==> src/rtl/can_wb_host_seq.sv <==
// Wishbone initiator that runs one CAN frame exchange per request: TX setup, send, poll, RX readback.
// Define CAN_WB_SEQ_IDCHK_EN to flag a received ID that differs from the requested one (status 3).
module can_wb_host_seq #(
  parameter logic [31:0] BASE_ADDR   = 32'h0000_0000,
  parameter int unsigned POLL_LIMIT  = 16,
  parameter int unsigned ACK_TIMEOUT = 8
) (
  input  logic        clk,
  input  logic        rst_n,
  input  logic        req_valid,
  output logic        req_ready,
  input  logic [10:0] req_id,
  input  logic [3:0]  req_len,
  input  logic [31:0] req_data0,
  input  logic [31:0] req_data1,
  output logic        rsp_valid,
  input  logic        rsp_ready,
  output logic [10:0] rsp_id,
  output logic [7:0]  rsp_data0,
  output logic [7:0]  rsp_data1,
  output logic [1:0]  rsp_status,
  output logic [31:0] wb_adr_o,
  output logic [31:0] wb_dat_o,
  input  logic [31:0] wb_dat_i,
  output logic        wb_we_o,
  output logic        wb_cyc_o,
  output logic        wb_stb_o,
  input  logic        wb_ack_i
);

  typedef enum logic [3:0] {
    StIdle, StWId, StWLen, StWD0, StWD1, StWCmd, StPoll, StRId, StRD0, StRD1, StRAck, StResp
  } state_e;

  state_e      state_q, state_d, launch_st;
  logic        launch;
  logic        cyc_q, cyc_d, we_q, we_d;
  logic [31:0] adr_q, adr_d, dat_q, dat_d;
  logic [7:0]  wdog_q, wdog_d, poll_q, poll_d;
  logic [10:0] id_q, id_d, rid_q, rid_d;
  logic [3:0]  len_q, len_d;
  logic [31:0] d0_q, d0_d, d1_q, d1_d;
  logic [7:0]  rd0_q, rd0_d, rd1_q, rd1_d;
  logic [1:0]  st_q, st_d;
  logic        unused_dat;

  assign unused_dat = ^wb_dat_i[31:11];

  function automatic logic [7:0] reg_off(state_e s);
    case (s)
      StWId:   return 8'h08;
      StWLen:  return 8'h0C;
      StWD0:   return 8'h10;
      StWD1:   return 8'h14;
      StWCmd:  return 8'h00;
      StPoll:  return 8'h04;
      StRId:   return 8'h18;
      StRD0:   return 8'h20;
      StRD1:   return 8'h24;
      StRAck:  return 8'h1C;
      default: return 8'h00;
    endcase
  endfunction

  always_comb begin
    state_d   = state_q;
    cyc_d     = cyc_q;
    we_d      = we_q;
    adr_d     = adr_q;
    dat_d     = dat_q;
    wdog_d    = wdog_q;
    poll_d    = poll_q;
    id_d      = id_q;
    len_d     = len_q;
    d0_d      = d0_q;
    d1_d      = d1_q;
    rid_d     = rid_q;
    rd0_d     = rd0_q;
    rd1_d     = rd1_q;
    st_d      = st_q;
    launch    = 1'b0;
    launch_st = StIdle;

    case (state_q)
      StIdle: begin
        if (req_valid) begin
          id_d      = req_id;
          len_d     = req_len;
          d0_d      = req_data0;
          d1_d      = req_data1;
          rid_d     = '0;
          rd0_d     = '0;
          rd1_d     = '0;
          st_d      = 2'd0;
          poll_d    = '0;
          state_d   = StWId;
          launch    = 1'b1;
          launch_st = StWId;
        end
      end
      StResp: begin
        if (rsp_ready) state_d = StIdle;
      end
      default: begin
        // cyc low in an access state is the gap cycle: start this state's access
        if (!cyc_q) begin
          launch    = 1'b1;
          launch_st = state_q;
        end else if (wb_ack_i) begin
          cyc_d = 1'b0;
          case (state_q)
            StWId:  state_d = StWLen;
            StWLen: state_d = StWD0;
            StWD0:  state_d = StWD1;
            StWD1:  state_d = StWCmd;
            StWCmd: state_d = StPoll;
            StPoll: begin
              if (wb_dat_i[0]) begin
                state_d = StRId;
              end else begin
                poll_d = poll_q + 8'd1;
                if (poll_d == 8'(POLL_LIMIT)) begin
                  st_d    = 2'd1;
                  state_d = StResp;
                end
              end
            end
            StRId: begin
              rid_d   = wb_dat_i[10:0];
              state_d = StRD0;
            end
            StRD0: begin
              rd0_d   = wb_dat_i[7:0];
              state_d = StRD1;
            end
            StRD1: begin
              rd1_d   = wb_dat_i[7:0];
              state_d = StRAck;
            end
            StRAck: begin
              st_d    = 2'd0;
`ifdef CAN_WB_SEQ_IDCHK_EN
              if (rid_q != id_q) st_d = 2'd3;
`endif
              state_d = StResp;
            end
            default: ;
          endcase
        end else if (wdog_q == 8'(ACK_TIMEOUT - 1)) begin
          cyc_d   = 1'b0;
          st_d    = 2'd2;
          state_d = StResp;
        end else begin
          wdog_d = wdog_q + 8'd1;
        end
      end
    endcase

    // id/len/data *_d already hold the freshly accepted request when launching from idle
    if (launch) begin
      cyc_d  = 1'b1;
      wdog_d = '0;
      adr_d  = BASE_ADDR + {24'b0, reg_off(launch_st)};
      we_d   = launch_st inside {StWId, StWLen, StWD0, StWD1, StWCmd};
      case (launch_st)
        StWId:   dat_d = {21'b0, id_d};
        StWLen:  dat_d = {28'b0, len_d};
        StWD0:   dat_d = d0_d;
        StWD1:   dat_d = d1_d;
        StWCmd:  dat_d = 32'h2;
        default: dat_d = '0;
      endcase
    end
  end

  always_ff @(posedge clk or negedge rst_n) begin
    if (!rst_n) begin
      state_q <= StIdle;
      cyc_q   <= 1'b0;
      we_q    <= 1'b0;
      adr_q   <= '0;
      dat_q   <= '0;
      wdog_q  <= '0;
      poll_q  <= '0;
      id_q    <= '0;
      len_q   <= '0;
      d0_q    <= '0;
      d1_q    <= '0;
      rid_q   <= '0;
      rd0_q   <= '0;
      rd1_q   <= '0;
      st_q    <= '0;
    end else begin
      state_q <= state_d;
      cyc_q   <= cyc_d;
      we_q    <= we_d;
      adr_q   <= adr_d;
      dat_q   <= dat_d;
      wdog_q  <= wdog_d;
      poll_q  <= poll_d;
      id_q    <= id_d;
      len_q   <= len_d;
      d0_q    <= d0_d;
      d1_q    <= d1_d;
      rid_q   <= rid_d;
      rd0_q   <= rd0_d;
      rd1_q   <= rd1_d;
      st_q    <= st_d;
    end
  end

  assign req_ready  = (state_q == StIdle);
  assign rsp_valid  = (state_q == StResp);
  assign rsp_id     = rid_q;
  assign rsp_data0  = rd0_q;
  assign rsp_data1  = rd1_q;
  assign rsp_status = st_q;
  assign wb_adr_o   = adr_q;
  assign wb_dat_o   = dat_q;
  assign wb_we_o    = we_q;
  assign wb_cyc_o   = cyc_q;
  assign wb_stb_o   = cyc_q;

endmodule

==> config.mk <==
export PLATFORM = asap7
export DESIGN_NAME = can_wb_host_seq
export DESIGN_NICKNAME = d
export VERILOG_FILES = /design/src/rtl/can_wb_host_seq.sv
export SDC_FILE = /design/constraint.sdc
export NUM_CORES = 1
export LEC_CHECK = 0
export ABC_AREA = 1
export ABC_CLOCK_PERIOD_IN_PS = 340
export BUFFER_PORTS_ARGS = -buffer_cell BUFx2_ASAP7_75t_R
export CAP_MARGIN = 20
export CORE_MARGIN = 1.2
export CORE_UTILIZATION = 30
export CORNER = BC
export CTS_CLUSTER_SIZE = 20
export DETAILED_ROUTE_END_ITERATION = 10
export GPL_ROUTABILITY_DRIVEN = 0
export HOLD_SLACK_MARGIN = 5.0
export PLACE_DENSITY_LB_ADDON = 0.25
export SYNTH_ARGS = -nofsm -noshare
export SYNTH_HDL_FRONTEND = slang
export SYNTH_SLANG_ARGS = --single-unit
==> constraint.sdc <==
# times in ps, capacitances in fF
create_clock -name clk -period 340 [get_ports clk]
set_clock_uncertainty 15 [all_clocks]
set_input_delay 17 -clock clk [delete_from_list [all_inputs] [get_ports clk]]
set_output_delay 17 -clock clk [all_outputs]
set_load 5 [all_outputs]
==> summary.md, run 1 <==
| Metric | Value |
|---|---|
| Status | complete, no violations |
| Layout Nets | 1852 |
| Placed Instances | 1407 |
| Ys async rst share | 100% |
| Crit. Startpoint | state_q[0]$_DFFE_PN0P_ |
| Worst IR drop on VDD | 0.00609 V |
| Most common cell after layout, fill and taps aside | BUFx2 |
| Max Freq | 3.05 GHz |
| DR WL/cell | 1.71 um |
| Number of global-route vias before repair | 9727 |
| Final Max Slew Viols | 0 |
| CTS Sinks | 166 |
| Io pins | 214 |
| LEAKAGE | 94.1 nW |
| CTS H-tree depth | 4 |
| Post-synthesis cell count | 948 |
| Total of max-cap violations | 0 |
| Largest net degree at the start of global routing | 65 |
| Core Area | 428 um2 |
| Initial Util | 30.6% |
| RR Endpoint | wb_dat_o[17]$_DFFE_PN0P_ |
| Post-Syn Area | 131 um2 |
| Unique masters post-synth | 34 |
| Worst R2R Path Depth | 10 |
| Cell breakdown of the critical path | NAND2x2, NOR2x2, NAND2x2, INVx2, BUFx6f, NOR2x1, AO21x1, BUFx2, NAND2x1, NAND3x1 |
| DP HPWL | 2.08 mm |
| Most used cell, CP | NAND2x2 |
| CP Class | flip-flop to flip-flop |
| DP Area | 152 um2 |
| Slew margin rel. | 19.3% |
| RSZ-0062 raised after global routing | false |
| Cell family with most CP delay | simple AND/OR/NAND/NOR gates |
| Drt total wl | 3.26 mm |
| Arr. time, crit path | 362 ps |
| Via count | 10.8k |
| Die X | 23.3 um |
| Seq/Total Area, Yosys | 48.1% |
| DRT Pass-1 Iters | 4 |
| Crit-path max cell delay | 63 ps |
| Final hold vios | 0 |
| Post-route setup TNS | 0 ps |
| Data required time of the worst path | 375 ps |
| Worst skew pair latency | 67 ps |
| Ys Warns | 1 |
| Commonest register cell after synthesis | DFFASRHQNx1 |
| Total power divided by cell area | 24100 mW/mm2 |
| CP max-delay cell | DFFASRHQNx1 |
| Least-Margin Pin Slew | 258 ps |
| Hold Path Stages | 5 |
| Clock slew at reported path FFs | 13 ps |
| Hold Startpoint | req_valid |
| Syn avg cell area | 0.138 um2 |
| R2r setup slk | 13 ps |
| Share of cells above drive strength 1 | 43.8% |
| Critical path buffer and inverter count | 3 |
| Most frequent cells in the layout | BUFx2, DFFASRHQNx1, TIEHIx1 |
| Chip height | 23.3 um |
| Crit path launch type | flip-flop |
| N_diodes | 0 |
| Setup crit end kind | flip-flop |
| CTS tree | built |
| Antenna Violating Nets Remaining | 0 |
| Grt ovf | 0 |
| Die footprint | 542 um2 |
| Num CTS Buffers | 17 |
| Worst Path Max Fanout | 64 |
| Final period utilization | 96.3% |
| Clock Tree Root | BUFx4 |
| Global-route wire length before repair | 4.83 mm |
| Final min period | 327 ps |
| GRT Util Overall | 6.99% |
| Area added between synthesis and finish | 46.1% |
| Post-route cell area | 191 um2 |
| FF-to-FF Start | state_q[0]$_DFFE_PN0P_ |
| DRC viols | 0 |
| Final setup fails | 0 |
| Hold EP | wb_cyc_o$_DFFE_PN0P_ |
| Finished Layout Cells | 1901 |
| CTS Buffer Depth | 2 |
| Hold WC Path Type | primary input to flip-flop |
| Row count | 76 |
| I/O Buffers | 164 |
| Synth Register Bits | 166 |
| Post-DR vias/cell | 5.67 |
| Starting DRT DRC Count | 160 |
Yosys cell counts, types with 2 or more instances:
| master | n | area [um2] |
|---|---|---|
| NAND2x1 | 130 | 11.4 |
| BUFx3 | 8 | 0.700 |
| INVx2 | 4 | 0.233 |
| NOR3x1 | 3 | 0.481 |
| XOR2x2 | 4 | 0.642 |
| AOI21x1 | 18 | 2.10 |
| NAND2x2 | 7 | 1.02 |
| OA21x2 | 32 | 3.27 |
| AND2x2 | 31 | 2.71 |
| BUFx6f | 4 | 0.583 |
| NOR2x2 | 6 | 0.875 |
| OAI21x1 | 27 | 3.15 |
| NAND3x1 | 34 | 5.45 |
| AND3x1 | 12 | 1.05 |
| AO21x1 | 108 | 9.45 |
| DFFASRHQNx1 | 166 | 62.9 |
| OR4x1 | 4 | 0.408 |
| NOR2x1 | 134 | 11.7 |
| BUFx12f | 2 | 0.525 |
| INVx1 | 146 | 6.39 |
| OAI22x1 | 4 | 0.583 |
| AO21x2 | 2 | 0.204 |
| BUFx2 | 51 | 3.72 |
flip-flops by register name, indices dropped and copies added, names as in the netlist:
signal      cells
wb_dat_o       32
rsp_id         11
wb_cyc_o        1
d1_q           32
d0_q           32
wdog_q          8
poll_q          8
rsp_data0       8
id_q           11
state_q         4
wb_adr_o        4
rsp_status      2
rsp_data1       8
wb_we_o         1
len_q           4
final cells by class:
type / instances / area [um2]
sequential: 166 / 62.9
tie: 194 / 8.49
timing repair buffer: 642 / 47.2
clock inverter: 10 / 1.40
tap: 152 / 4.43
fill: 2212 / 237
clock buffer: 22 / 4.32
inverter: 152 / 6.81
multi-input combinational: 563 / 55.6
report_power, final:
part	internal [mW]	switching [mW]
registers	1.19	0.167
logic	1.15	1.41
clock network	0.375	0.313
per-stage QoR:
step           power, mW  hold slack (ps)  utilization [%]  setup WS [ps]
6_report            4.60             7.25             44.7           12.5
5_1_grt             4.78             5.20             44.7           2.60
4_1_cts             4.53            -40.3             41.8           9.59
3_5_place_dp        3.51             17.1             35.5           11.6
3_3_place_gp        3.51             17.1             35.5           16.4
2_1_floorplan       3.19            -14.9                -           66.5
routing by layer:
metal	part of all wire, %	wire length (um)	vias up	track usage [%]
M1	-	-	4279	-
M2	38	1250	5915	15.5
M7	0	0	-	0
M6	0	0	0	0
M3	50	1640	458	14.2
M5	4.5	147	0	2.56
M4	6.9	225	136	1.97
worst min-delay path, cell delays in order:
cell	delay, ps
BUFx2	10
BUFx2	30
NAND2x2	12
NAND2x1	17
OAI21x1	8
logic make-up (layout without fill, tap and decap cells):
logic type,count (synthesis),count (layout),synth area share [%]
other cells,2,194,0.0668
buf+inv,217,826,9.41
simple gates,364,364,27.2
flops,166,166,48.1
xor+xnor,5,5,0.613
compound gates,194,194,14.7
timing repair:
item | 4_1_cts | 5_1_grt
resized for setup | 0 | 1
hold endpoints to repair | 223 | 128
hold buffers | 292 | 166
setup buffers | 0 | 4
setup endpoints to repair | 0 | 21
how the worst max path moves through the flow:
stage | endpoint | slack (ps) | cells past startpoint
finish | wb_dat_o[17]$_DFFE_PN0P_ | 13 | 10
global route | wb_dat_o[17]$_DFFE_PN0P_ | 3 | 10
CTS | wb_dat_o[29]$_DFFE_PN0P_ | 10 | 9
detailed placement | wb_dat_o[17]$_DFFE_PN0P_ | 12 | 9
global placement | wb_dat_o[16]$_DFFE_PN0P_ | 16 | 9
floorplan | rsp_data1[5]$_DFFE_PN0P_ | 66 | 11
(Power assumes the default switching activity.)
==> inputs of run 2 (changes only) <==
- CORE_UTILIZATION: 30 -> 51
- REMOVE_ABC_BUFFERS: default -> 1
==> summary.md, run 2 (synthesis results as in run 1) <==
| Metric | Value |
|---|---|
| Area added between synthesis and finish | 44.1% |
| N_diodes | 0 (unchanged) |
| Hold slack final | 6.85 ps (-0.391 ps) |
| Worst Path Max Fanout | 62 (-3.1%) |
| Sequential Power Share | 29.8% (+0.4 points) |
| Worst slack at placement | 11.6 ps (+0.00560 ps) |
| Chip height | 18.4 um (-21%) |
| Total of max-cap violations | 0 (unchanged) |
| Most frequent cells in the layout | BUFx2, DFFASRHQNx1, TIEHIx1 |
| Placed Instances | 1365 (-3.0%) |
| # fillers | 1156 (-48%) |
| GRT Util Overall | 10.3% (+3.4 points) |
| Final hold vios | 0 (unchanged) |
| DP HPWL | 1.83 mm (-12%) |
| Sequential cell area | 62.9 um2 (unchanged) |
| I/O Buffers | 164 (unchanged) |
| Internal power | 2.66 mW (-2.0%) |
| Share of cells above drive strength 1 | 43.3% (-0.52 points) |
| Die footprint | 339 um2 (-37%) |
| Grt ovf | 0 (unchanged) |
| Post-DR vias/cell | 5.99 (+5.5%) |
| Arr. time, crit path | 364 ps (+2 ps) |
| Multi-input gate area | 55.6 um2 (unchanged) |
| Number of global-route vias before repair | 9825 (+1.0%) |
| Crit-path max cell delay | 63 ps (about the same) |
| Combinational Power Share | 56.0% (+0.4 points) |
| Finished Layout Cells | 1849 (-2.7%) |
| Io pins | 214 (unchanged) |
| DP Area | 150 um2 (-1.0%) |
| Core Area | 249 um2 (-42%) |
| Hold WC Path Type | primary input to flip-flop |
| Drt total wl | 3.29 mm (+0.92%) |
| Starting DRT DRC Count | 269 (+68%) |
| Most common cell after layout, fill and taps aside | BUFx2 |
| PostCTS Resize Cnt | 0 (unchanged) |
| R2r setup slk | 9 ps (-3 ps) |
| Total power divided by cell area | 24200 mW/mm2 (+0.60%) |
| Layout Nets | 1836 (-0.86%) |
| Final min period | 331 ps (+3.32 ps) |
| Switching power | 1.91 mW (+1.1%) |
| DRT Pass-1 Iters | 4 (unchanged) |
| Global-route wire length before repair | 4.66 mm (-3.5%) |
| CTS H-tree depth | 4 (unchanged) |
| LEAKAGE | 92.8 nW (-1.4%) |
| CP max-delay cell | DFFASRHQNx1 |
| CTS Sinks | 166 (unchanged) |
| Final setup fails | 0 (unchanged) |
| CTS tree | built |
| Status | complete, no violations |
| Hold Path Stages | 7 (+2) |
| Cell breakdown of the critical path | NAND2x2, NOR2x2, NAND2x2, INVx2, BUFx6f, NOR2x1, AO21x1, BUFx2, NAND2x1, NAND3x1 |
| Row count | 58 (-24%) |
| Antenna Violating Nets Remaining | 0 (unchanged) |
| Clock slew at reported path FFs | 14 ps (about the same) |
| CTS Buffer Depth | 2 (unchanged) |
| Final core occ | 75.6% (+31 points) |
| Least-Margin Pin Slew | 180 ps (-78.3 ps) |
| CP Class | flip-flop to flip-flop |
| Most used cell, CP | NAND2x2 |
| RSZ-0062 raised after global routing | false |
| Worst skew pair latency | 63 ps (-4 ps) |
| Max Freq | 3.02 GHz (-1.0%) |
| Slew margin rel. | 43.8% (+24 points) |
| Initial Util | 52.5% (+22 points) |
| Clock share of power | 14.2% (-0.8 points) |
| Clock Tree Root | BUFx4 |
| Worst R2R Path Depth | 10 (unchanged) |
| Die X | 18.4 um (-21%) |
| Post-route cell area | 189 um2 (-1.4%) |
| Worst IR drop on VDD | 0.00938 V (+54%) |
| Largest net degree at the start of global routing | 75 (+15%) |
| Crit path depth | 10 (unchanged) |
| DR WL/cell | 1.78 um (+3.8%) |
| DRC viols | 0 (unchanged) |
| Setup crit end kind | flip-flop |
| Data required time of the worst path | 374 ps (about the same) |
| Via count | 11.1k (+2.6%) |
| Final Max Slew Viols | 0 (unchanged) |
| Cell family with most CP delay | simple AND/OR/NAND/NOR gates |
| Final period utilization | 97.3% (+0.98 points) |
| Final worst slack | 9.19 ps (-3.32 ps) |
| Critical path buffer and inverter count | 3 (unchanged) |
| Crit path launch type | flip-flop |
| Num CTS Buffers | 17 (unchanged) |
| Switch share | 41.8% (+0.75 points) |
## run 2: changes by cell type in the layout (fill, tap and decap cells not counted)
cell,previous run,this run
BUFx12,3,1
BUFx2,622,614
INVx5,6,4
BUFx3,19,11
CKINVDCx6p67,0,1
BUFx6f,2,3
INVx4,3,4
CKINVDCx5p33,2,1
INVx3,1,3
## run 2: final timing paths
kind | start | endpoint
setup / recovery | state_q[2]$_DFFE_PN0P_ | wb_dat_o[15]$_DFFE_PN0P_
setup reg to reg | state_q[2]$_DFFE_PN0P_ | wb_dat_o[15]$_DFFE_PN0P_
hold reg to reg | wdog_q[6]$_DFFE_PN0P_ | wdog_q[6]$_DFFE_PN0P_
max in group asynchronous | rst_n | d0_q[3]$_DFF_PN0_
hold / removal | wb_dat_i[2] | rsp_data1[2]$_DFFE_PN0P_
min in group asynchronous | rst_n | d1_q[23]$_DFF_PN0_
## run 2: cell type report
cell class | instances | area share, %
clock buffers | 21 | 2.08
clock inverters | 11 | 0.781
inverters | 152 | 3.60
multi-input cells | 563 | 29.5
flip-flops and latches | 166 | 33.4
well taps | 116 | 1.79
tie cells | 194 | 4.50
repair buffers | 626 | 24.4
## run 2: worst min-delay path: stages
cell,delay [ps]
BUFx2,11
BUFx2,12
BUFx2,12
AND2x2,13
INVx1,8
NOR2x1,9
AO21x1,13
## run 2: layer usage
layer  routed length [um]  up-vias  track usage, %
M4                    312      129            2.64
M1                      -     4247               -
M5                    121        0            2.72
M7                      0        -               0
M6                      0        0               0
M2                   1090     5986            23.2
M3                   1760      706            22.0
## run 2: timing repair
| action | in CTS | in global routing |
|---|---|---|
| setup endpoints to repair | 0 | 21 |
| endpoints found under the hold margin | 201 | 113 |
| setup buffers | 0 | 3 |
| hold buffers | 281 | 168 |
## run 2: stage by stage
step	total power, mW	TNS (ps)
floorplan	3.14	-17692
CTS	4.45	0
detailed placement	3.49	0
finish	4.57	0
global route	4.72	0
global placement	3.47	0
## run 2: power by group through the flow
stage | Combinational, mW | Sequential, mW | Clock [mW]
after floorplan | 1.78 | 1.36 | 0
after global placement | 2.09 | 1.38 | 0
after detailed placement | 2.11 | 1.38 | 0
after CTS | 2.43 | 1.36 | 0.652
after global routing | 2.67 | 1.38 | 0.675
final | 2.56 | 1.36 | 0.650
==> inputs of run 3 (changes only) <==
- CTS_BUF_LIST: default -> BUFx4_ASAP7_75t_R
==> summary.md, run 3 (synthesis results as in run 1) <==
| Metric | Value |
|---|---|
| Status | complete, no violations |
| DP HPWL | 1.83 mm (unchanged) |
| CTS Sinks | 166 (unchanged) |
| Tot Pwr | 4.32 mW (-5.5%) |
| FF-to-FF Start | state_q[2]$_DFFE_PN0P_ |
| Drt total wl | 3.20 mm (-2.6%) |
| Layout Nets | 1798 (-2.1%) |
| Post-DR vias/cell | 5.98 (-0.17%) |
| Slew margin rel. | 45.8% (+2.0 points) |
| Die X | 18.4 um (unchanged) |
| Largest net degree at the start of global routing | 75 (unchanged) |
| Most frequent cells in the layout | BUFx2, DFFASRHQNx1, TIEHIx1 |
| Num CTS Buffers | 17 (unchanged) |
| R2r setup slk | 7 ps (-2 ps) |
| Post-route cell area | 184 um2 (-2.5%) |
| CP Class | flip-flop to flip-flop |
| Total of max-cap violations | 0 (unchanged) |
| Setup crit end kind | flip-flop |
| Chip height | 18.4 um (unchanged) |
| CTS Buffer Depth | 2 (unchanged) |
| Die footprint | 339 um2 (unchanged) |
| Final period utilization | 97.9% (+0.61 points) |
| Internal power | 2.44 mW (-8.1%) |
| Io pins | 214 (unchanged) |
| Starting DRT DRC Count | 269 (unchanged) |
| Number of global-route vias before repair | 9816 (-0.092%) |
| Final worst slack | 7.10 ps (-2.09 ps) |
| Arr. time, crit path | 361 ps (-3 ps) |
| DRT Pass-1 Iters | 6 (+2) |
| Final hold vios | 0 (unchanged) |
| Critical path destination | wb_dat_o[31]$_DFFE_PN0P_ |
| Via count | 10.8k (-2.2%) |
| GRT Util Overall | 10.4% (+0.036 points) |
| Hold WC Path Type | primary input to async pin |
| Data required time of the worst path | 368 ps (-5 ps) |
| Worst IR drop on VDD | 0.00903 V (-3.7%) |
| Share of cells above drive strength 1 | 42.0% (-1.3 points) |
| Switching power | 1.87 mW (-1.9%) |
| LEAKAGE | 89.0 nW (-4.1%) |
| Clock Tree Root | BUFx4 |
| CTS H-tree depth | 4 (unchanged) |
| Worst R2R Path Depth | 10 (unchanged) |
| RR Endpoint | wb_dat_o[31]$_DFFE_PN0P_ |
| DRC viols | 0 (unchanged) |
| # fillers | 1185 (+2.5%) |
| Row count | 58 (unchanged) |
| Core Area | 249 um2 (unchanged) |
| DP Area | 150 um2 (unchanged) |
| Crit path launch type | flip-flop |
| Global-route wire length before repair | 4.68 mm (+0.39%) |
| Final setup fails | 0 (unchanged) |
| Final min period | 333 ps (+2.09 ps) |
| RSZ-0062 raised after global routing | false |
| Post-route setup TNS | 0 ps (unchanged) |
| Final core occ | 73.8% (-1.9 points) |
| Sequential Power Share | 31.4% (+1.6 points) |
| Combinational Power Share | 58.2% (+2.2 points) |
| Antenna Violating Nets Remaining | 0 (unchanged) |
| PostCTS Resize Cnt | 0 (unchanged) |
| Total power divided by cell area | 23500 mW/mm2 (-3.1%) |
| Max Freq | 3.00 GHz (-0.63%) |
| CTS tree | built |
| Switch share | 43.4% (+1.6 points) |
| Least-Margin Pin Slew | 173 ps (-6.49 ps) |
| Worst skew pair latency | 56 ps (-6 ps) |
| DR WL/cell | 1.77 um (-0.54%) |
| Grt ovf | 0 (unchanged) |
| Most common cell after layout, fill and taps aside | BUFx2 |
| Clock share of power | 10.4% (-3.8 points) |
| Area added between synthesis and finish | 40.6% |
| Final Max Slew Viols | 0 (unchanged) |
| Worst slack at placement | 11.6 ps (unchanged) |
| Worst Path Max Fanout | 62 (unchanged) |
| Initial Util | 52.5% (unchanged) |
| Crit. Startpoint | state_q[2]$_DFFE_PN0P_ |
| Clock slew at reported path FFs | 21 ps (+7 ps) |
| N_diodes | 0 (unchanged) |
| I/O Buffers | 164 (unchanged) |
-- run 3: routing by layer --
layer  up-vias  share of wire, %  routed length [um]  track usage [%]
M7           -                 0                   0                0
M6           0                 0                   0                0
M5           0               3.4                 108             2.66
M4         127               9.6                 307             2.56
M3         701                53                1700             22.1
M2        5823                34                1080             23.4
M1        4171                 -                   -                -
-- run 3: layout make-up --
type | instances | area [um2] | area share (%)
sequential | 166 | 62.9 | 34.2
timing repair buffer | 588 | 43.2 | 23.5
inverter | 152 | 6.79 | 3.69
tap | 116 | 3.38 | 1.84
clock inverter | 13 | 1.59 | 0.864
tie | 194 | 8.49 | 4.61
clock buffer | 19 | 1.94 | 1.05
multi-input combinational | 563 | 55.6 | 30.2
-- run 3: power groups by stage --
stage          clock network (mW)  logic [mW]  registers, mW
2_1_floorplan                   0        1.78           1.36
3_3_place_gp                    0        2.09           1.38
3_5_place_dp                    0        2.11           1.38
4_1_cts                     0.450        2.41           1.36
5_1_grt                     0.468        2.62           1.37
6_report                    0.447        2.51           1.36
-- run 3: repair_timing --
item,4_1_cts,5_1_grt
hold endpoints to repair,199,90
hold buffers,280,131
setup buffers,0,3
endpoints found under the setup margin,0,21
-- run 3: stage by stage --
stage | hold WS, ps | instances
finish | 3.72 | 1811
global route | 4.49 | 1811
CTS | -32.6 | 1677
detailed placement | 17.0 | 1365
global placement | 16.7 | 1365
floorplan | -14.9 | 1075
-- run 3: worst min path at each step --
stage / slack [ps] / cells after the start / to
detailed placement: 17 / 3 / id_q[3]$_DFF_PN0_
finish: 4 / 6 / d1_q[23]$_DFF_PN0_
global route: 4 / 6 / d1_q[13]$_DFF_PN0_
global placement: 17 / 3 / id_q[3]$_DFF_PN0_
CTS: -33 / 4 / d0_q[5]$_DFF_PN0_
floorplan: -15 / 0 / d0_q[0]$_DFF_PN0_
-- run 3: critical path, stage by stage, from the launching register on --
cell and delay [ps]:
DFFASRHQNx1 65, NAND2x2 26, NOR2x2 34, NAND2x2 23, INVx2 16, BUFx6f 22, NOR2x1 20, AO21x1 16
BUFx2 17, NAND2x1 9, NAND3x1 16
